<file path="src/rtl/vga_timing_gen_if.sv">
// ----------------------------------------------------------------------------
// vga_timing_gen_if
// Bundles the pixel-source bus and the DAC-side outputs of vga_timing_gen.
//   vga_data    : 24-bit pixel returned by the source ([23:16]=R, [15:8]=G, [7:0]=B)
//   h_addr      : active-area column requested from the source (0 outside active)
//   v_addr      : active-area row requested from the source (0 outside active)
//   hsync/vsync : active-low sync pulses, aligned with the colour outputs
//   valid       : output pixel lies in the active area
//   vga_r/g/b   : registered colour, 0 during blanking
//   frame_start : one-cycle pulse on output pixel (0,0)
// Modports:
//   master : the timing generator (drives addresses and DAC outputs)
//   slave  : the pixel source / display side
// ----------------------------------------------------------------------------
interface vga_timing_gen_if;
  logic [23:0] vga_data;
  logic [9:0]  h_addr;
  logic [9:0]  v_addr;
  logic        hsync;
  logic        vsync;
  logic        valid;
  logic [7:0]  vga_r;
  logic [7:0]  vga_g;
  logic [7:0]  vga_b;
  logic        frame_start;

  modport master (
    input  vga_data,
    output h_addr, v_addr, hsync, vsync, valid, vga_r, vga_g, vga_b, frame_start
  );

  modport slave (
    output vga_data,
    input  h_addr, v_addr, hsync, vsync, valid, vga_r, vga_g, vga_b, frame_start
  );
endinterface

</file>
<file path="src/rtl/vga_timing_gen.sv">
// ----------------------------------------------------------------------------
// vga_timing_gen
// Free-running pixel/line counters for a VGA raster. Presents active-area
// addresses to the pixel source, takes the source's data back PIX_LAT clocks
// later and registers sync, blank and RGB so every output leaves on the same
// clock, PIX_LAT+1 cycles after the counter value that produced it.
// Ports:
//   clk : pixel clock
//   rst : synchronous, active-low reset
//   vga : vga_timing_gen_if.master (addresses out, vga_data in, DAC outputs)
// Parameters:
//   H_SYNC/H_BP/H_DISP/H_FP : line segments in clocks (sync, back porch,
//                             active, front porch)
//   V_SYNC/V_BP/V_DISP/V_FP : frame segments in lines
//   PIX_LAT                 : source latency from address to data, 0..3
// ----------------------------------------------------------------------------
module vga_timing_gen #(
  parameter int unsigned H_SYNC  = 96,
  parameter int unsigned H_BP    = 48,
  parameter int unsigned H_DISP  = 640,
  parameter int unsigned H_FP    = 16,
  parameter int unsigned V_SYNC  = 2,
  parameter int unsigned V_BP    = 33,
  parameter int unsigned V_DISP  = 480,
  parameter int unsigned V_FP    = 10,
  parameter int unsigned PIX_LAT = 1
) (
  input  logic             clk,
  input  logic             rst,
  vga_timing_gen_if.master vga
);

  // Counter boundaries, pre-sized to the 10-bit counter width.
  localparam logic [9:0] H_LAST      = 10'(H_SYNC + H_BP + H_DISP + H_FP - 1);
  localparam logic [9:0] V_LAST      = 10'(V_SYNC + V_BP + V_DISP + V_FP - 1);
  localparam logic [9:0] H_SYNC_END  = 10'(H_SYNC);
  localparam logic [9:0] V_SYNC_END  = 10'(V_SYNC);
  localparam logic [9:0] H_ACT_BEG   = 10'(H_SYNC + H_BP);
  localparam logic [9:0] H_ACT_END   = 10'(H_SYNC + H_BP + H_DISP);
  localparam logic [9:0] V_ACT_BEG   = 10'(V_SYNC + V_BP);
  localparam logic [9:0] V_ACT_END   = 10'(V_SYNC + V_BP + V_DISP);

  // --------------------------------------------------------------------------
  // Raster counters
  // --------------------------------------------------------------------------
  logic [9:0] x_cnt_q, x_cnt_d;
  logic [9:0] y_cnt_q, y_cnt_d;

  // NOTE: every signal written here gets a default first, so no path leaves
  // it unassigned and no latch is inferred.
  always_comb begin
    x_cnt_d = x_cnt_q + 10'd1;
    y_cnt_d = y_cnt_q;
    if (x_cnt_q == H_LAST) begin
      x_cnt_d = '0;
      y_cnt_d = (y_cnt_q == V_LAST) ? 10'd0 : y_cnt_q + 10'd1;
    end
  end

  // --------------------------------------------------------------------------
  // Stage 0: decode straight from the counter registers
  // --------------------------------------------------------------------------
  logic h_act, v_act;
  logic hs0, vs0, act0, fs0;

  always_comb begin
    h_act = (x_cnt_q >= H_ACT_BEG) && (x_cnt_q < H_ACT_END);
    v_act = (y_cnt_q >= V_ACT_BEG) && (y_cnt_q < V_ACT_END);
    hs0   = (x_cnt_q >= H_SYNC_END);
    vs0   = (y_cnt_q >= V_SYNC_END);
    act0  = h_act && v_act;
    fs0   = (x_cnt_q == 10'd0) && (y_cnt_q == 10'd0);
  end

  assign vga.h_addr = h_act ? (x_cnt_q - H_ACT_BEG) : 10'd0;
  assign vga.v_addr = v_act ? (y_cnt_q - V_ACT_BEG) : 10'd0;

  // --------------------------------------------------------------------------
  // Delay line: PIX_LAT+1 register stages per control bit.
  // Each *_c vector is the whole chain with the stage-0 value in bit 0, so
  // bit k is the value delayed by k clocks; this keeps PIX_LAT=0 legal
  // without a separate code path.
  // --------------------------------------------------------------------------
  logic [PIX_LAT:0]   hs_q,  hs_d,  vs_q,  vs_d;
  logic [PIX_LAT:0]   act_q, act_d, fs_q,  fs_d;
  logic [PIX_LAT+1:0] hs_c,  vs_c,  act_c, fs_c;

  assign hs_c  = {hs_q,  hs0};
  assign vs_c  = {vs_q,  vs0};
  assign act_c = {act_q, act0};
  assign fs_c  = {fs_q,  fs0};

  assign hs_d  = hs_c[PIX_LAT:0];
  assign vs_d  = vs_c[PIX_LAT:0];
  assign act_d = act_c[PIX_LAT:0];
  assign fs_d  = fs_c[PIX_LAT:0];

  // --------------------------------------------------------------------------
  // RGB register: act delayed by PIX_LAT lines up with the source's data for
  // the same pixel; during blanking the source is ignored so stale data
  // cannot reach the DAC.
  // --------------------------------------------------------------------------
  logic [23:0] rgb_q, rgb_d;

  assign rgb_d = act_c[PIX_LAT] ? vga.vga_data : 24'd0;

  // --------------------------------------------------------------------------
  // State registers
  // --------------------------------------------------------------------------
  // NOTE: sequential state uses non-blocking assignments so every register
  // samples its pre-edge inputs regardless of statement order.
  always_ff @(posedge clk) begin
    // NOTE: reset is sampled on the clock edge; every register, including the
    // RGB data path, is cleared so the pins are quiet while rst is low.
    if (!rst) begin
      x_cnt_q <= '0;
      y_cnt_q <= '0;
      hs_q    <= '1;
      vs_q    <= '1;
      act_q   <= '0;
      fs_q    <= '0;
      rgb_q   <= '0;
    end else begin
      x_cnt_q <= x_cnt_d;
      y_cnt_q <= y_cnt_d;
      hs_q    <= hs_d;
      vs_q    <= vs_d;
      act_q   <= act_d;
      fs_q    <= fs_d;
      rgb_q   <= rgb_d;
    end
  end

  // --------------------------------------------------------------------------
  // Outputs: last stage of each chain, all PIX_LAT+1 clocks after stage 0
  // --------------------------------------------------------------------------
  assign vga.hsync       = hs_c[PIX_LAT+1];
  assign vga.vsync       = vs_c[PIX_LAT+1];
  assign vga.valid       = act_c[PIX_LAT+1];
  assign vga.frame_start = fs_c[PIX_LAT+1];
  assign vga.vga_r       = rgb_q[23:16];
  assign vga.vga_g       = rgb_q[15:8];
  assign vga.vga_b       = rgb_q[7:0];

endmodule

</file>
<file path="src/flat_wrapper.sv">
// flat-port wrapper written by rule: the top's interface ports become plain ports
module vga_timing_gen_flat 
#(
  parameter int unsigned H_SYNC  = 96,
  parameter int unsigned H_BP    = 48,
  parameter int unsigned H_DISP  = 640,
  parameter int unsigned H_FP    = 16,
  parameter int unsigned V_SYNC  = 2,
  parameter int unsigned V_BP    = 33,
  parameter int unsigned V_DISP  = 480,
  parameter int unsigned V_FP    = 10,
  parameter int unsigned PIX_LAT = 1
)
  (clk, rst, vga_vga_data, vga_h_addr, vga_v_addr, vga_hsync, vga_vsync, vga_valid, vga_vga_r, vga_vga_g, vga_vga_b, vga_frame_start);
  vga_timing_gen_if vga_i ();
  input  logic clk;
  input  logic rst;
  input wire logic [$bits(vga_i.vga_data)-1:0] vga_vga_data;
  output wire logic [$bits(vga_i.h_addr)-1:0] vga_h_addr;
  output wire logic [$bits(vga_i.v_addr)-1:0] vga_v_addr;
  output wire logic [$bits(vga_i.hsync)-1:0] vga_hsync;
  output wire logic [$bits(vga_i.vsync)-1:0] vga_vsync;
  output wire logic [$bits(vga_i.valid)-1:0] vga_valid;
  output wire logic [$bits(vga_i.vga_r)-1:0] vga_vga_r;
  output wire logic [$bits(vga_i.vga_g)-1:0] vga_vga_g;
  output wire logic [$bits(vga_i.vga_b)-1:0] vga_vga_b;
  output wire logic [$bits(vga_i.frame_start)-1:0] vga_frame_start;
  assign vga_i.vga_data = vga_vga_data;
  assign vga_h_addr = vga_i.h_addr;
  assign vga_v_addr = vga_i.v_addr;
  assign vga_hsync = vga_i.hsync;
  assign vga_vsync = vga_i.vsync;
  assign vga_valid = vga_i.valid;
  assign vga_vga_r = vga_i.vga_r;
  assign vga_vga_g = vga_i.vga_g;
  assign vga_vga_b = vga_i.vga_b;
  assign vga_frame_start = vga_i.frame_start;
  vga_timing_gen #(.H_SYNC(H_SYNC), .H_BP(H_BP), .H_DISP(H_DISP), .H_FP(H_FP), .V_SYNC(V_SYNC), .V_BP(V_BP), .V_DISP(V_DISP), .V_FP(V_FP), .PIX_LAT(PIX_LAT)) u_core (.clk(clk), .rst(rst), .vga(vga_i));
endmodule
</file>
<file path="config.mk">
export PLATFORM = asap7
export DESIGN_NAME = vga_timing_gen_flat
export DESIGN_NICKNAME = d
export VERILOG_FILES = /design/src/rtl/vga_timing_gen_if.sv /design/src/rtl/vga_timing_gen.sv /design/src/flat_wrapper.sv
export SDC_FILE = /design/constraint.sdc
export NUM_CORES = 1
export LEC_CHECK = 0
export BUFFER_PORTS_ARGS = -buffer_cell BUFx3_ASAP7_75t_R
export CORE_UTILIZATION = 57
export CORNER = TC
export DETAILED_ROUTE_END_ITERATION = 8
export MAX_ROUTING_LAYER = M5
export PLACE_DENSITY = 0.82
export SKIP_LAST_GASP = 1
export SLEW_MARGIN = 20
export SYNTH_ARGS = -nofsm -noshare
export SYNTH_HDL_FRONTEND = slang
export SYNTH_SLANG_ARGS = --single-unit
</file>
<file path="constraint.sdc">
# times in ps, capacitances in fF
create_clock -name clk -period 550 [get_ports clk]
set_input_delay 82.5 -clock clk [delete_from_list [all_inputs] [get_ports clk]]
set_output_delay 82.5 -clock clk [all_outputs]
set_load 0.5 [all_outputs]
</file>
# Yosys cells after proc, flatten, opt, wreduce, memory -nomap -nowiden
# Cells that the tools add are included.
dict set report word_totals {
  wordCells 31
  regBits 52
  romBits 0
  mem_bits_rw 0
  in_bits 26
  latch_bits 0
  n_memories 0
  output_inout_bits 48
}
dict set report classes {
  n_mul 0
  n_lt_le_gt_ge 6
  eq_ne 2
  muxes 3
  n_reduce_logical 8
  shift 0
  bitwise 1
  addsub 4
  div_mod_pow 0
}
# op count
set ops {}
lappend ops {{$mux W10} 3}
lappend ops {{$add A10 B1 Y10 const B} 2}
lappend ops {{$eq A10 B10 Y1 const B} 2}
lappend ops {{$logic_not A10 Y1} 2}
lappend ops {{$lt A10 B10 Y1 const B} 2}
lappend ops {{$ge A10 B2 Y1 const B} 1}
lappend ops {{$ge A10 B6 Y1 const B} 1}
lappend ops {{$ge A10 B7 Y1 const B} 1}
lappend ops {{$ge A10 B8 Y1 const B} 1}
lappend ops {{$sub A10 B6 Y10 const B} 1}
lappend ops {{$sub A10 B8 Y10 const B} 1}
lappend ops {{$logic_and A1 B1 Y1} 4}
lappend ops {{$reduce_and A2 Y1} 1}
lappend ops {{$reduce_or A2 Y1} 1}
lappend ops {{$not A1 Y1} 1}

# Depth between registers and ports, before layout
dict set report logic_depth {
  ltp_word 3
  depth_mapped 6
  depth_no_buf 4
}

# Worst setup path before layout
# Ideal clock, no wire load.
dict set report synth_path {
  kind {reg-to-output}
  startpoint {register u_core.y_cnt_q[2]}
  endpoint {output vga_v_addr[1]}
  arrival_time_ps 224.4
  slack_ps 243.1
  path_stages_with_launch 5
  t_required_ps 467.5
  path_buffers 0
  path_cell_list {DFFHQNx1 > OA211x2 > AND5x1 > OR3x1 > AND2x2}
}
dict set report synth_via {
  elab_chain_cells 3
  word_cells_on_any_way 4
  classes_between {2 x order compare; 1 x mux; 1 x reduce/logical}
}
# element line_no
set synth_lines {}
lappend synth_lines {{from (decl)} vga_timing_gen.sv:47} ;# logic [9:0] y_cnt_q, y_cnt_d;
lappend synth_lines {{from (signal assigned)} vga_timing_gen.sv:125} ;# y_cnt_q <= y_cnt_d;
lappend synth_lines {{$ge A10 B6 Y1 or $lt A10 B10 Y1 (tied branches)} vga_timing_gen.sv:68} ;# v_act = (y_cnt_q >= V_ACT_BEG) && (y_cnt_q < V_ACT_END);
lappend synth_lines {{$logic_and A1 B1 Y1 *} vga_timing_gen.sv:68}
lappend synth_lines {{$mux W10 *} vga_timing_gen.sv:76} ;# assign vga.v_addr = v_act ? (y_cnt_q - V_ACT_BEG) : 10'd0;
lappend synth_lines {{to (decl)} flat_wrapper.sv:20} ;# output wire logic [$bits(vga_i.v_addr)-1:0] vga_v_addr;
# Every way passes the cells marked *; elsewhere a longest branch is shown, timed or not.

# Worst setup path in the final report
dict set report layout_path {
  startpoint {register u_core.y_cnt_q[3]}
  endpoint {output vga_v_addr[1]}
}
# The elaborated chain is that of the path after synthesis.

==> impl_metrics.json <==
{
  "tns_ps": 0,
  "die_w_um": 9.72,
  "power_density_nw_per_um2": 4240,
  "drt_iter0_markers": 73,
  "overflow": 0,
  "max_slew.worst_pin.slew_ps": 193,
  "synth_area_per_cell_um2": 0.127,
  "drtAntennaViolNets": 0,
  "min_path_type": "input pin to flip-flop",
  "cp.depth": 5,
  "cp_top_family": "simple AND/OR/NAND/NOR gates",
  "hold_viol_final": 0,
  "ys_types": 29,
  "synthFlopType": "DFFHQNx1",
  "status": "finished clean",
  "synthArstFlopShare": 0,
  "relSlewSlack": 0.395,
  "area_growth_pct": 20.1,
  "syn_area_um2": 34.0,
  "synth-seq-cells": 52,
  "postSynthCellCount": 267,
  "port_buffers": 72,
  "clock.fmax_mhz": 2390,
  "worstSetupPathType": "flip-flop to output port",
  "antenna_cells": 0,
  "drt-vias-per-instance": 6.00,
  "grt_start_max_net_pins": 47,
  "clkLatencyLatePin_ps": 58,
  "cts_root_buf": "BUFx2",
  "synth_fp_nets": 293,
  "yosysTopAreaCellShare": 0.447,
  "rsz0062_at_grt": "false",
  "gp_congestion": 0.560,
  "clkSlewWorstSetupHoldPaths_ps": 48,
  "first_pass_iters": 4,
  "hpwl_um": 426,
  "reg2regPathDepth": 4,
  "hold_depth": 2,
  "slew_violations": 0,
  "rows": 28,
  "grt_pass1_vias": 2094,
  "drive_gt1_frac": 0.375,
  "remaining_drc_errors": 0,
  "fin_crit_ps": 418,
  "initial_core_util": 0.586,
  "post_dp_cell_area_um2": 40.1,
  "die_h_um": 9.72,
  "cp.required_ps": 468,
  "crit-reg2reg-capture": "u_core.y_cnt_q[8]$_SDFFE_PN0P_",
  "arrival_ps": 335,
  "timing.critical_path.buf_inv": 1,
  "wl_m2_um": 230,
  "wl_um": 566,
  "cts_buffer_depth": 2,
  "numCtsBuffers": 5,
  "final_area_um2": 40.8,
  "yosys_warnings": 1,
  "maxCapViolations": 0,
  "wl_per_cell_um": 1.49,
  "clock-sinks": 52,
  "synthTopCellsByArea": "DFFHQNx1, AND3x1, INVx1",
  "ir_drop_mv": 1.29,
  "route.m4.wl_um": 42,
  "cp-startpoint": "u_core.y_cnt_q[3]$_SDFFE_PN0P_",
  "period_share": 0.759,
  "grtUsageTotal": 0.0970,
  "fin_nets": 350,
  "postCtsSetupRepairBufs": 0,
  "seq_area_um2": 15.2,
  "startpoint_type": "flip-flop",
  "slowest_delay_ps": 85,
  "cp_cell_sequence": "OA211x2, AND5x1, OR3x1, AND2x2, BUFx3",
  "crit_end": "vga_v_addr[1]",
  "p_leak_uw": 0.0424,
  "cts_resized": 0,
  "r2r_start": "u_core.x_cnt_q[4]$_SDFF_PP0_",
  "nFillCells": 305,
  "worst_setup_path_end_kind": "output port",
  "core_area_um2": 58.0,
  "crit_fanout": 9,
  "r2r_slack_ps": 185,
  "vias": 2285,
  "worstHoldStart": "vga_vga_data[20]",
  "yosysTopAreaCell": "DFFHQNx1",
  "cts_tree": "built",
  "ys_seq_area_frac": 0.447,
  "cts_hold_buffers": 0,
  "grt_pass1_wl_um": 925,
  "slowest_stage": "DFFHQNx1",
  "ios": 74,
  "multi_input_area_um2": 15.2,
  "h-tree-depth": 2,
  "m3RoutedLength_um": 247,
  "setup_viol": 0,
  "dieArea_um2": 94.4,
  "fin_skew_ps": 5.83
}
[cell families (layout without fill, tap and decap cells)]
kind of cell | count (synthesis) | in the layout | synth area share
DFF | 52 | 52 | 0.447
other | 1 | 1 | 0.00129
buffers and inverters | 63 | 121 | 0.104
AOI/OAI and AO/OA | 36 | 36 | 0.124
and+or+nand+nor | 107 | 107 | 0.286
xor gates and xnor gates | 8 | 8 | 0.0378
[cell usage after synthesis (all sizes together) (5+ instances only)]
cell and number:
INV 41, AND3 44, DFFHQN 52, XNOR2 5, OA21 10, OR3 12
OAI21 11, AOI21 5, BUF 22, NAND2 8, AND2 15, NOR2 10
[worst min-delay path by stage]
stage | to
global placement | u_core.vs_q[1]$_SDFF_PN1_
finish | u_core.rgb_q[20]$_SDFF_PN0_
floorplan | u_core.hs_q[1]$_SDFF_PN1_
global route | u_core.rgb_q[9]$_SDFF_PN0_
detailed placement | u_core.hs_q[1]$_SDFF_PN1_
CTS | u_core.rgb_q[10]$_SDFF_PN0_
[final cells by class]
cell class,instances,area share
Multi-Input combinational cell,151,0.373
Sequential cell,52,0.372
Timing Repair Buffer,72,0.155
Inverter,41,0.0440
Tap cell,56,0.0401
Clock buffer,6,0.0107
Clock inverter,2,0.00465
Tie cell,1,0.00107
[routing by layer]
metal	global-route usage	share of wire	vias up
M7	-	0	-
M6	-	0	0
M5	0.0444	0.078	0
M4	0.0224	0.074	47
M3	0.131	0.44	127
M2	0.170	0.41	1128
M1	-	-	983
[registers in the layout, summed over array words and instances (netlist names)]
register	count
u_core.hs_q	2
u_core.rgb_q	24
u_core.x_cnt_q	10
u_core.fs_q	2
u_core.y_cnt_q	10
u_core.act_q	2
u_core.vs_q	2
[cell usage in the layout (no fill, tap or decap), drive strengths merged, types with 4 or more instances in the layout]
cell type  instances
OR5                4
OAI21             11
INV               43
AND2              15
BUF               78
DFFHQN            52
OA21              10
OR4                4
OR3               12
AOI21              5
AND3              44
NOR2              10
OA211              4
NAND2              8
OR2                4
XNOR2              5
[power by group]
part | switching (uW) | internal (uW)
clock | 36.7 | 13.3
sequential | 1.31 | 112
combinational | 3.55 | 5.79
total | 41.6 | 131
[stage by stage]
| step | setup slack [ps] | util | std cells | total power, uW | hold slack [ps] |
|---|---|---|---|---|---|
| 3_3_place_gp | 200 | 0.692 | 373 | 128 | 45.8 |
| 6_report | 132 | 0.703 | 381 | 173 | 29.7 |
| 5_1_grt | 116 | 0.703 | 381 | 177 | 24.1 |
| 3_5_place_dp | 195 | 0.692 | 373 | 128 | 45.9 |
| 2_1_floorplan | 243 | - | 267 | 124 | 45.7 |
| 4_1_cts | 129 | 0.703 | 381 | 173 | 28.2 |
Power figures use the tool's default switching activity.
